### src/rtl/lcd_ram_pkg.sv
// Shared widths, FSM encoding and address helper for the LCD character RAM reader.
package lcd_ram_pkg;

    localparam int unsigned ADDR_W    = 6;
    localparam int unsigned BYTE_W    = 8;
    localparam int unsigned RAM_DEPTH = 64;

    typedef enum logic [1:0] {
        StIdle    = 2'd0,
        StRead    = 2'd1,
        StPresent = 2'd2
    } state_e;

    // Bit address of the first bit of a character byte, wrapped into the RAM.
    function automatic logic [ADDR_W-1:0] byte_base_addr(input int unsigned byte_idx);
        return ADDR_W'((byte_idx * BYTE_W) % RAM_DEPTH);
    endfunction

endpackage

### src/rtl/lcd_ram_byte_reader_if.sv
// RAM read port plus byte valid/ready stream; master is the reader, slave is RAM + consumer.
interface lcd_ram_byte_reader_if;
    import lcd_ram_pkg::*;

    logic [ADDR_W-1:0] ram_addr;
    logic              ram_rdata;
    logic [BYTE_W-1:0] byte_data;
    logic              byte_valid;
    logic              byte_ready;

    modport master (
        output ram_addr,
        output byte_data,
        output byte_valid,
        input  ram_rdata,
        input  byte_ready
    );

    modport slave (
        input  ram_addr,
        input  byte_data,
        input  byte_valid,
        output ram_rdata,
        output byte_ready
    );

endinterface

### src/rtl/lcd_bit_deserializer.sv
// Collects eight serial RAM bits into one byte, LSB-first or MSB-first.
module lcd_bit_deserializer
    import lcd_ram_pkg::*;
#(
    parameter bit MsbFirst = 1'b0
) (
    input  logic              clk_i,
    input  logic              rst_ni,
    input  logic              clr_i,
    input  logic              sample_en_i,
    input  logic              bit_i,
    output logic [BYTE_W-1:0] data_o,
    output logic              full_o
);

    logic [2:0]        cnt_q, cnt_d;
    logic [BYTE_W-1:0] data_q, data_d;
    logic [2:0]        idx;

    always_comb begin
        idx    = MsbFirst ? (3'd7 - cnt_q) : cnt_q;
        cnt_d  = cnt_q;
        data_d = data_q;
        if (clr_i) begin
            cnt_d = 3'd0;
        end else if (sample_en_i) begin
            data_d[idx] = bit_i;
            cnt_d       = cnt_q + 3'd1;
        end
    end

    // High on the sample that completes the byte; the counter wraps to 0 by itself.
    assign full_o = sample_en_i && (cnt_q == 3'd7);
    assign data_o = data_q;

    always_ff @(posedge clk_i or negedge rst_ni) begin
        if (!rst_ni) begin
            cnt_q  <= 3'd0;
            data_q <= '0;
        end else begin
            cnt_q  <= cnt_d;
            data_q <= data_d;
        end
    end

endmodule

### src/rtl/lcd_ram_byte_reader.sv
// Frame reader: walks the 64x1 RAM, builds character bytes and hands them out over valid/ready.
module lcd_ram_byte_reader
    import lcd_ram_pkg::*;
#(
    parameter int unsigned NumBytes = 8,
    parameter int unsigned BaseByte = 0,
    parameter bit          MsbFirst = 1'b0
) (
    input  logic                  clk_i,
    input  logic                  rst_ni,
    input  logic                  start_i,
    lcd_ram_byte_reader_if.master bus,
    output logic                  busy_o,
    output logic                  done_o
);

    localparam logic [ADDR_W-1:0] BaseAddr = byte_base_addr(BaseByte);
    localparam logic [2:0]        LastByte = 3'(NumBytes - 1);

    state_e            state_q, state_d;
    logic [ADDR_W-1:0] addr_q, addr_d;
    logic [2:0]        byte_cnt_q, byte_cnt_d;
    logic              valid_q, valid_d;
    logic              busy_q, busy_d;
    logic              done_q, done_d;
    logic              clr, sample_en, full;

    lcd_bit_deserializer #(
        .MsbFirst (MsbFirst)
    ) u_deser (
        .clk_i       (clk_i),
        .rst_ni      (rst_ni),
        .clr_i       (clr),
        .sample_en_i (sample_en),
        .bit_i       (bus.ram_rdata),
        .data_o      (bus.byte_data),
        .full_o      (full)
    );

    always_comb begin
        state_d    = state_q;
        addr_d     = addr_q;
        byte_cnt_d = byte_cnt_q;
        valid_d    = valid_q;
        busy_d     = busy_q;
        done_d     = 1'b0;
        clr        = 1'b0;
        sample_en  = 1'b0;
        unique case (state_q)
            StIdle: begin
                if (start_i) begin
                    state_d    = StRead;
                    addr_d     = BaseAddr;
                    byte_cnt_d = 3'd0;
                    busy_d     = 1'b1;
                    clr        = 1'b1;
                end
            end
            StRead: begin
                // ram_rdata reflects addr_q registered on the previous edge.
                sample_en = 1'b1;
                addr_d    = addr_q + ADDR_W'(1);
                if (full) begin
                    valid_d = 1'b1;
                    state_d = StPresent;
                end
            end
            StPresent: begin
                if (bus.byte_ready) begin
                    valid_d = 1'b0;
                    if (byte_cnt_q == LastByte) begin
                        busy_d  = 1'b0;
                        done_d  = 1'b1;
                        state_d = StIdle;
                    end else begin
                        byte_cnt_d = byte_cnt_q + 3'd1;
                        state_d    = StRead;
                    end
                end
            end
            default: state_d = StIdle;
        endcase
    end

    always_ff @(posedge clk_i or negedge rst_ni) begin
        if (!rst_ni) begin
            state_q    <= StIdle;
            addr_q     <= '0;
            byte_cnt_q <= 3'd0;
            valid_q    <= 1'b0;
            busy_q     <= 1'b0;
            done_q     <= 1'b0;
        end else begin
            state_q    <= state_d;
            addr_q     <= addr_d;
            byte_cnt_q <= byte_cnt_d;
            valid_q    <= valid_d;
            busy_q     <= busy_d;
            done_q     <= done_d;
        end
    end

    assign bus.ram_addr   = addr_q;
    assign bus.byte_valid = valid_q;
    assign busy_o         = busy_q;
    assign done_o         = done_q;

endmodule

### src/flat_wrapper.sv
// flat-port wrapper written by rule: the top's interface ports become plain ports
module lcd_ram_byte_reader_flat import lcd_ram_pkg::*;
#(
    parameter int unsigned NumBytes = 8,
    parameter int unsigned BaseByte = 0,
    parameter bit          MsbFirst = 1'b0
)
  (clk_i, rst_ni, start_i, busy_o, done_o, bus_ram_addr, bus_byte_data, bus_byte_valid, bus_ram_rdata, bus_byte_ready);
  lcd_ram_byte_reader_if bus_i ();
  input  logic clk_i;
  input  logic rst_ni;
  input  logic start_i;
  output logic busy_o;
  output logic done_o;
  output wire logic [$bits(bus_i.ram_addr)-1:0] bus_ram_addr;
  output wire logic [$bits(bus_i.byte_data)-1:0] bus_byte_data;
  output wire logic [$bits(bus_i.byte_valid)-1:0] bus_byte_valid;
  input wire logic [$bits(bus_i.ram_rdata)-1:0] bus_ram_rdata;
  input wire logic [$bits(bus_i.byte_ready)-1:0] bus_byte_ready;
  assign bus_ram_addr = bus_i.ram_addr;
  assign bus_byte_data = bus_i.byte_data;
  assign bus_byte_valid = bus_i.byte_valid;
  assign bus_i.ram_rdata = bus_ram_rdata;
  assign bus_i.byte_ready = bus_byte_ready;
  lcd_ram_byte_reader #(.NumBytes(NumBytes), .BaseByte(BaseByte), .MsbFirst(MsbFirst)) u_core (.clk_i(clk_i), .rst_ni(rst_ni), .start_i(start_i), .bus(bus_i), .busy_o(busy_o), .done_o(done_o));
endmodule
### config.mk
export PLATFORM = asap7
export DESIGN_NAME = lcd_ram_byte_reader_flat
export DESIGN_NICKNAME = d
export VERILOG_FILES = /design/src/rtl/lcd_ram_pkg.sv /design/src/rtl/lcd_ram_byte_reader_if.sv /design/src/rtl/lcd_bit_deserializer.sv /design/src/rtl/lcd_ram_byte_reader.sv /design/src/flat_wrapper.sv
export SDC_FILE = /design/constraint.sdc
export NUM_CORES = 1
export LEC_CHECK = 0
export ABC_AREA = 1
export BUFFER_PORTS_ARGS = -buffer_cell BUFx4_ASAP7_75t_R
export CAP_MARGIN = 20
export CORE_MARGIN = 0.5
export CORE_UTILIZATION = 52
export CORNER = TC
export CTS_CLUSTER_SIZE = 25
export DETAILED_ROUTE_END_ITERATION = 16
export PLACE_DENSITY = 0.81
export SKIP_CTS_REPAIR_TIMING = 1
export SLEW_MARGIN = 0
export SYNTH_ARGS = -nofsm -noshare
export SYNTH_HDL_FRONTEND = slang
export SYNTH_SLANG_ARGS = --single-unit
### constraint.sdc
# times in ps, capacitances in fF
create_clock -name clk_i -period 197 [get_ports clk_i]
set_input_delay 59.1 -clock clk_i [delete_from_list [all_inputs] [get_ports clk_i]]
set_output_delay 59.1 -clock clk_i [all_outputs]
set_load 5 [all_outputs]
==> metrics.txt, run 1 <==
CORE AREA=38.9 µm²; hold_ws=8.67 ps; Worst-Skew Late Latency=51 ps; Max H-tree Level=1; area share of fa/ha/maj cells after synthesis=0%; Reg clk slew, reported paths=43 ps; Leak=25.3 nW; Antenna diodes=0; Netlist cell types=24; CP arrival=170 ps; WL per Instance=1.38 µm; max-cap viol count=0; Setup Viol. Count Final=36; DRC=0; vias after detailed routing=1503; fin crit period=229 ps; Power Internal=0.000595 W; max-slew violations=0; Syn-to-layout area delta=46.1%; syn avg cell area=0.140 µm²; global-route wire length before repair=597 µm; share of layout cells above drive strength 1=42.1%; nets@finish=241; Placer Congestion=0.501; Cells after Synth=150; Fin. Hold Viols=0; M2 WL=141 µm; largest family of logic cells by synthesized area=simple AND/OR/NAND/NOR gates; crit-path max FO=3; RSZ-0062 raised after global routing=true; Main synth FF type=DFFASRHQNx1; CTS Buffer Depth=2; CTS buffer count=3; Starting Density=53.9%; worst hold path type=in2async; gr usage total=9.08%; TNS Setup=-563 ps; Synth Cell Area=21.0 µm²; Final WS setup=-32.1 ps; fin crit share=116%; GRT Residual Overflow=0; CTS root buf=BUFx2; die area=54.0 µm²; Comb power frac=68.7%; drt first pass iters=3; Max Freq=4.37 GHz; DR vias/cell=5.35; Cell Pwr Density=33600 mW/mm²; Synth Warn #=1; M4 routed wirelength=21 µm; Critical Path End Type=primary output; pre-CTS WS=-11.7 ps; sequential share of the synthesized area=45.2%; CP startpoint kind=flip-flop; number of buffers inserted by port buffering=21; simple-gate share of the synthesized area=28.0%; Least-Margin Pin Slew=62.6 ps; worst vdd ir=12.5 mV; CTS tree=built; flops & latches, synth=25; largest net degree at the start of global routing=26; Post-Route WL=389 µm; routed wl M3=215 µm; chip height=7.35 µm; DR iter-0 viols=6; # clock sinks=25; clk_skew=6.15 ps; Sw Ratio=42.2%; switching pwr=0.000435 W; asr flop ratio synth=100%; IO Pins=22; CP Class=reg2out; design area=30.7 µm²; status=complete, but fails checks; Flop pwr share=25.0%; Fillers=177; vias in the first global route=1436; DP Area=26.9 µm²; Row Count=23; Power Total=0.00103 W; failing checks=setup timing; post-synthesis xor/xnor area fraction=1.53%; required time of the critical path=138 ps; clock power share=6.3%; Die Wd=7.35 µm; Final ANT Viol Nets=0; Rel. slew slack=80.5%; HPWL after DPL=282 µm; Compound-Gate Fraction of Synth Area=16.7%
==> final timing paths <==
check,startpoint,endpoint,slack [ps],cells past startpoint
worst max-delay path,u_core.bus.ram_addr[0],bus_ram_addr[0],-32,2
worst max register to register,u_core.state_q[0],u_core.u_deser.data_o[2],-25,7
worst min register to register,u_core.byte_cnt_q[2],u_core.byte_cnt_q[2],66,1
max in group asynchronous,rst_ni,u_core.u_deser.data_o[2],163,1
min in group clk_i,bus_ram_rdata,u_core.u_deser.data_o[7],29,3
worst min-delay path,rst_ni,u_core.state_q[0],9,1
==> registers in the layout, indices dropped and copies added (netlist names) <==
signal and cells:
u_core.u_deser.data_o 8, u_core.bus.ram_addr 6, u_core.byte_cnt_q 3, u_core.u_deser.cnt_q 3
u_core.state_q 2, u_core.bus.byte_valid 1, u_core.busy_o 1, u_core.done_o 1
==> Yosys cell counts, types with 3 or more instances <==
cell,instances,area share [%]
AO21x1,11,4.6
AOI21x1,8,4.4
AND3x1,7,2.9
OAI21x1,8,4.4
NAND2x2,5,3.5
NOR2x2,3,2.1
NAND3x1,3,2.3
INVx1,28,5.8
NAND2x1,14,5.8
DFFASRHQNx1,25,45
OA21x2,3,1.5
NOR2x1,18,7.5
==> stage by stage <==
stage / instances / utilization (%)
2_1_floorplan: 174 / -
3_3_place_gp: 256 / 69.3
3_5_place_dp: 256 / 69.3
4_1_cts: 260 / 70.0
5_1_grt: 281 / 78.8
6_report: 281 / 78.8
==> cell families (layout without fill, tap and decap cells) <==
kind of cell / count (synthesis) / count (layout)
and+or+nand+nor: 57 / 57
AOI/OAI and AO/OA: 33 / 33
buffers and inverters: 32 / 93
xor gates and xnor gates: 2 / 2
DFF: 25 / 25
other: 1 / 25
==> routing by layer <==
| metal | up-vias | share of wire (%) | track usage [%] |
|---|---|---|---|
| M1 | 612 | - | - |
| M2 | 819 | 36 | 18.9 |
| M3 | 55 | 55 | 20.1 |
| M4 | 17 | 5.4 | 2.04 |
| M5 | 0 | 2.8 | 3.20 |
| M6 | 0 | 0 | 0 |
| M7 | - | 0 | 0 |
==> worst max-delay path, cell delays in order, from the launching register on <==
cell and delay, ps:
DFFASRHQNx1 75, INVx1 22, BUFx6f 23
==> power groups by stage <==
stage	logic [W]	registers [W]	clock network, W
after CTS	0.000551	0.000255	0.0000672
after detailed placement	0.000549	0.000260	0
after global routing	0.000733	0.000261	0.0000701
final	0.000707	0.000258	0.0000650
after floorplan	0.000387	0.000260	0
after global placement	0.000540	0.000258	0
==> area by class of cell <==
class / instances / area, µm² / area share (%)
multi-input combinational: 92 / 10.2 / 33.2
tap: 46 / 1.34 / 4.37
inverter: 31 / 1.62 / 5.28
timing repair buffer: 58 / 6.65 / 21.7
clock buffer: 4 / 0.292 / 0.951
tie: 25 / 1.09 / 3.57
sequential: 25 / 9.48 / 30.9
==> placed cells by master, fill, tap and decap left out, types with 3 or more instances in the layout <==
| master | n |
|---|---|
| AND3x1 | 6 |
| AO21x1 | 11 |
| AOI21x1 | 8 |
| BUFx2 | 4 |
| BUFx3 | 28 |
| BUFx4 | 4 |
| BUFx6f | 26 |
| DFFASRHQNx1 | 25 |
| INVx1 | 21 |
| INVx2 | 7 |
| NAND2x1 | 11 |
| NAND2x2 | 8 |
| NAND3x1 | 3 |
| NOR2x1 | 16 |
| NOR2x2 | 5 |
| OA21x2 | 3 |
| OAI21x1 | 8 |
| TIEHIx1 | 25 |
No activity file was read; power rests on OpenSTA's default activity.
==> inputs of run 2 (changes only) <==
CORE_UTILIZATION = 62   (was 52)
PLACE_DENSITY = 0.9   (was 0.81)
TNS_END_PERCENT = 20   (was unset)
clock period = 270 ps   (was 197 ps; I/O delays follow)
==> metrics.txt, run 2 (same netlist as run 1, synthesis figures left out) <==
status=complete, no violations (was complete, but fails checks); design area=25.7 µm² (was 30.7 µm²); max-slew violations=0 (unchanged); worst hold path type=in2async (unchanged); WL per Instance=1.27 µm (was 1.38 µm); Worst-Skew Late Latency=51 ps (about the same); Cell Pwr Density=23300 mW/mm² (was 33600 mW/mm²); Bufs and invs on worst path=2 (unchanged); Syn-to-layout area delta=22.7% (was 46.1%); Critical Path End Type=primary output (unchanged); post-layout util=79.3% (was 78.8%); Final WS setup=9.35 ps (was -32.1 ps); chip height=6.82 µm (was 7.35 µm); Largest stage delay, worst path=79 ps (was 75 ps); CP Class=reg2out (unchanged); Placer Congestion=0.583 (was 0.501); Rel. slew slack=71.3% (was 80.5%); Fillers=146 (was 177); crit-path max FO=3 (unchanged); Final ANT Viol Nets=0 (unchanged); Fin. Hold Viols=0 (unchanged); CP cell instances=INVx1, BUFx4 (was INVx1, BUFx6f); Least-Margin Pin Slew=91.9 ps (was 62.6 ps); clk_skew=6.34 ps (was 6.15 ps); FF/Latch Area=9.48 µm² (unchanged); DP Area=25.2 µm² (was 26.9 µm²); drt first pass iters=2 (was 3); Final Instance Count excl. Fillers=242 (was 281); Row Count=21 (was 23); RSZ-0062 raised after global routing=false (was true); share of layout cells above drive strength 1=25.0% (was 42.1%); Starting Density=64.6% (was 53.9%); fin crit period=261 ps; CP startpoint kind=flip-flop (unchanged); DRC=0 (unchanged); CTS root buf=BUFx2 (unchanged); vias after detailed routing=1352 (was 1503); Die Wd=6.82 µm (was 7.35 µm); Post-Route WL=307 µm (was 389 µm); CP arrival=180 ps (was 170 ps); worst vdd ir=18.0 mV (was 12.5 mV); CTS buffer count=3 (unchanged); CTS Buffer Depth=2 (unchanged); max-cap viol count=0 (unchanged); GRT Residual Overflow=0 (unchanged); CTS tree=built (unchanged); fin crit share=96.5%; DR iter-0 viols=17 (was 6); Largest register FFs=8 (unchanged); nets@finish=206 (was 241); Max Freq=3.84 GHz; Slowest cell on crit path=DFFASRHQNx1 (unchanged); global-route wire length before repair=535 µm (was 597 µm); CORE AREA=32.5 µm² (was 38.9 µm²); largest net degree at the start of global routing=26 (unchanged); die area=46.5 µm² (was 54.0 µm²); Reg clk slew, reported paths=43 ps (about the same); vias in the first global route=1311 (was 1436); HPWL after DPL=253 µm (was 282 µm); most frequent cells in the layout=INVx1, DFFASRHQNx1, TIEHIx1 (was BUFx3, BUFx6f, DFFASRHQNx1, TIEHIx1, INVx1); # clock sinks=25 (unchanged); pre-CTS WS=23.7 ps (was -11.7 ps); number of buffers inserted by port buffering=21 (unchanged); commonest non-fill, non-tap cell in the layout=INVx1 (was BUFx3); Antenna diodes=0 (unchanged); required time of the critical path=189 ps (was 138 ps); Leak=17.0 nW (was 25.3 nW); gr usage total=9.40% (was 9.08%); CP delay by family, top=flip-flops (unchanged); IO Pins=22 (unchanged); Max H-tree Level=1 (unchanged); DR vias/cell=5.59 (was 5.35); multi-input logic area=9.70 µm² (was 10.2 µm²); Setup Viol. Count Final=0 (was 36); dpl cells=237 (was 256)
## run 2: path summary, 6_finish.rpt
kind / startpoint / to / slack [ps] / cells past startpoint
max reg2reg: u_core.state_q[0] / u_core.byte_cnt_q[0] / 24 / 6
max: u_core.bus.ram_addr[1] / bus_ram_addr[1] / 9 / 2
max in group asynchronous: rst_ni / u_core.byte_cnt_q[0] / 215 / 1
min in group clk_i: bus_ram_rdata / u_core.u_deser.data_o[7] / 54 / 3
min reg2reg: u_core.u_deser.data_o[7] / u_core.u_deser.data_o[7] / 54 / 1
min: rst_ni / u_core.u_deser.data_o[6] / 32 / 1
## run 2: per-stage QoR
stage / hold slack, ps / total power [W] / TNS [ps]
3_5_place_dp: 58.0 / 0.000542 / 0
3_3_place_gp: 56.4 / 0.000538 / 0
2_1_floorplan: 54.8 / 0.000471 / 0
4_1_cts: 30.5 / 0.000600 / -1.30
6_report: 31.5 / 0.000600 / 0
5_1_grt: 29.6 / 0.000622 / 0
## run 2: worst register-to-register path: cells and delay by family, from the launching register on
| kind | cells | stage delay (ps) |
|---|---|---|
| buf+inv | 2 | 58 |
| flops | 1 | 102 |
| simple gates | 4 | 73 |
## run 2: where the power goes
group          switching [W]  total (W)  internal, W
clock network      0.0000322  0.0000592    0.0000270
registers          0.0000352   0.000192     0.000157
logic               0.000204   0.000349     0.000146
## run 2: final cells by class
class | instances | area share (%)
tie cells | 25 | 4.25
repair buffers | 23 | 9.00
flip-flops and latches | 25 | 36.8
multi-input cells | 92 | 37.7
inverters | 31 | 5.89
well taps | 42 | 4.76
clock buffers | 4 | 1.64
## run 2: per-layer routing
layer  global-route usage [%]  vias to the layer above  wire, µm
M5                       2.80                        0         8
M1                          -                      542         -
M3                       20.5                       67       157
M2                       21.4                      728       117
M4                       1.62                       15        23
M6                          0                        0         0
M7                          0                        -         0
==> inputs of run 3 (changes only) <==
CORE_UTILIZATION = 53   (was 62)
PLACE_DENSITY = 0.79   (was 0.9)
SYNTH_HIERARCHICAL = 1   (was unset)
SYNTH_MINIMUM_KEEP_SIZE = 0   (was unset)
==> metrics.txt, run 3 <==
global-route wire length before repair=632 µm (was 535 µm); fin crit period=263 ps (was 261 ps); Setup Viol. Count Final=0 (unchanged); pre-CTS WS=25.3 ps (was 23.7 ps); max-slew violations=0 (unchanged); Largest register FFs=8 (unchanged); syn avg cell area=0.144 µm² (was 0.140 µm²); CTS tree=built (unchanged); sequential share of the synthesized area=40.3% (was 45.2%); DR iter-0 viols=35 (was 17); Rel. slew slack=78.1% (was 71.3%); max-cap viol count=0 (unchanged); IO Pins=22 (unchanged); required time of the critical path=189 ps (about the same); M2 GRT Util=18.8% (was 21.4%); Post-Route WL=360 µm (was 307 µm); drt first pass iters=2 (unchanged); CP startpoint kind=flip-flop (unchanged); CP cell instances=INVx1, BUFx4 (unchanged); Leak=19.0 nW (was 17.0 nW); M3 usage=17.1% (was 20.5%); Largest stage delay, worst path=79 ps (about the same); CP delay by family, top=flip-flops (unchanged); DRC=0 (unchanged); area share of the largest cell type after synthesis=40.3% (was 45.2%); status=complete, no violations (unchanged); Max H-tree Level=1 (unchanged); largest net degree at the start of global routing=26 (unchanged); Final ANT Viol Nets=0 (unchanged); Cell Pwr Density=22900 mW/mm² (was 23300 mW/mm²); # clock sinks=25 (unchanged); Bufs and invs on worst path=2 (unchanged); crit-path max FO=3 (unchanged); CTS root buf=BUFx2 (unchanged); Critical Path End Type=primary output (unchanged); RSZ-0062 raised after global routing=false (unchanged); worst vdd ir=4.58 mV (was 18.0 mV); reg2reg end=u_core/u_deser/data_o[4] (was u_core.byte_cnt_q[0]); GRT Residual Overflow=0 (unchanged); Antenna diodes=0 (unchanged); Starting Density=55.1% (was 64.6%); Worst-Skew Late Latency=50 ps (was 51 ps); Reg clk slew, reported paths=43 ps (about the same); R2R Setup Slk=17 ps (was 24 ps); Synth top cells by count=DFFASRHQNx1, INVx1, NOR2x1, NAND2x1, OAI21x1 (was INVx1, DFFASRHQNx1, NOR2x1, NAND2x1, AO21x1); Synth Cell Area=23.5 µm² (was 21.0 µm²); most area-hungry cell type in the Yosys netlist=DFFASRHQNx1 (unchanged); flops & latches, synth=25 (unchanged); Cells after Synth=163 (was 150); Syn-to-layout area delta=20.8% (was 22.7%); die area=58.7 µm² (was 46.5 µm²); Synth area leaders=DFFASRHQNx1, NAND3x1, NOR2x1 (was DFFASRHQNx1, NOR2x1, INVx1); vias after detailed routing=1504 (was 1352); critical path launch point=u_core/bus.ram_addr[3] (was u_core.bus.ram_addr[1]); asr flop ratio synth=100% (unchanged); nets@finish=220 (was 206); WL per Instance=1.37 µm (was 1.27 µm); Final WS setup=6.77 ps (was 9.35 ps); clk_skew=4.63 ps (was 6.34 ps); Die Wd=7.66 µm (was 6.82 µm); reg2reg path depth=6 (unchanged); number of buffers inserted by port buffering=21 (unchanged); chip height=7.66 µm (was 6.82 µm); Max Freq=3.80 GHz (was 3.84 GHz); CORE AREA=42.7 µm² (was 32.5 µm²); HPWL after DPL=295 µm (was 253 µm); Slowest cell on crit path=DFFASRHQNx1 (unchanged); Main synth FF type=DFFASRHQNx1 (unchanged); DR vias/cell=5.74 (was 5.59); RR Startpoint=u_core/state_q[1] (was u_core.state_q[0]); CP Class=reg2out (unchanged); Synth Warn #=34 (was 1); CP arrival=182 ps (was 180 ps); CTS buffer count=3 (unchanged); top-count cell post-synth=DFFASRHQNx1 (was INVx1); vias in the first global route=1482 (was 1311); CTS Buffer Depth=2 (unchanged); Netlist cell types=29 (was 24); Placer Congestion=0.496 (was 0.583); Least-Margin Pin Slew=70.2 ps (was 91.9 ps); fin crit share=97.5% (was 96.5%); Fin. Hold Viols=0 (unchanged); GR Util M4=2.23% (was 1.62%); most frequent cells in the layout=DFFASRHQNx1, TIEHIx1, INVx1 (was INVx1, DFFASRHQNx1, TIEHIx1); share of layout cells above drive strength 1=30.4% (was 25.0%); gr usage total=8.50% (was 9.40%); Row Count=24 (was 21); TNS Setup=0 ps (unchanged); worst hold path type=in2async (unchanged); GRT busiest layer=M2 (unchanged)
[run 3: cell families (layout without fill, tap and decap cells)]
kind of cell / after synthesis / count (layout) / share of synthesized area [%]
xor gates and xnor gates: 1 / 1 / 0.682
other: 2 / 25 / 0.372
DFF: 25 / 25 / 40.3
and+or+nand+nor: 70 / 70 / 35.8
AOI/OAI and AO/OA: 28 / 28 / 13.1
buffers and inverters: 37 / 65 / 9.73
[run 3: stage by stage]
stage               power [W]  hold WS, ps  cells  utilization, %  cell area, µm²
finish               0.000650         31.9    262            66.6            28.4
global route         0.000671         30.2    262            66.6            28.4
CTS                  0.000645         32.4    260            66.2            28.2
detailed placement   0.000600         59.0    256            65.5            27.9
global placement     0.000593         57.1    256            65.5            27.9
floorplan            0.000515         55.2    186               -            24.5
[run 3: worst max path at each step]
stage	slack, ps	cells after the start	endpoint
floorplan	28	8	u_core/u_deser/data_o[4]
global placement	30	6	u_core/u_deser/data_o[7]
detailed placement	25	6	u_core/u_deser/data_o[4]
CTS	0.9	2	bus_ram_addr[2]
global route	0.2	2	bus_ram_addr[3]
finish	7	2	bus_ram_addr[3]
[run 3: worst register-to-register path: stages (launching register included)]
cell and delay [ps]:
DFFASRHQNx1 81, BUFx3 36, AND3x4 41, NOR2x2 24, NAND2x2 23, OAI21x1 17, NAND2x2 15
[run 3: area by class of cell]
cell class                      instances  area (µm²)
Clock buffer                            4       0.292
Fill cell                             226        14.3
Inverter                               33        1.72
Multi-Input combinational cell         99        11.7
Sequential cell                        25        9.48
Tap cell                               48        1.40
Tie cell                               25        1.09
Timing Repair Buffer                   28        2.77
[run 3: per-layer routing]
layer | wire, µm | vias up
M5 | 16 | 0
M4 | 26 | 19
M2 | 138 | 838
M7 | 0 | -
M3 | 179 | 71
M1 | - | 576
M6 | 0 | 0
[run 3: power by group]
group	total [W]	switching, W	internal (W)
Clock	0.0000481	0.0000329	0.0000152
Sequential	0.000186	0.0000326	0.000153
Combinational	0.000416	0.000256	0.000160
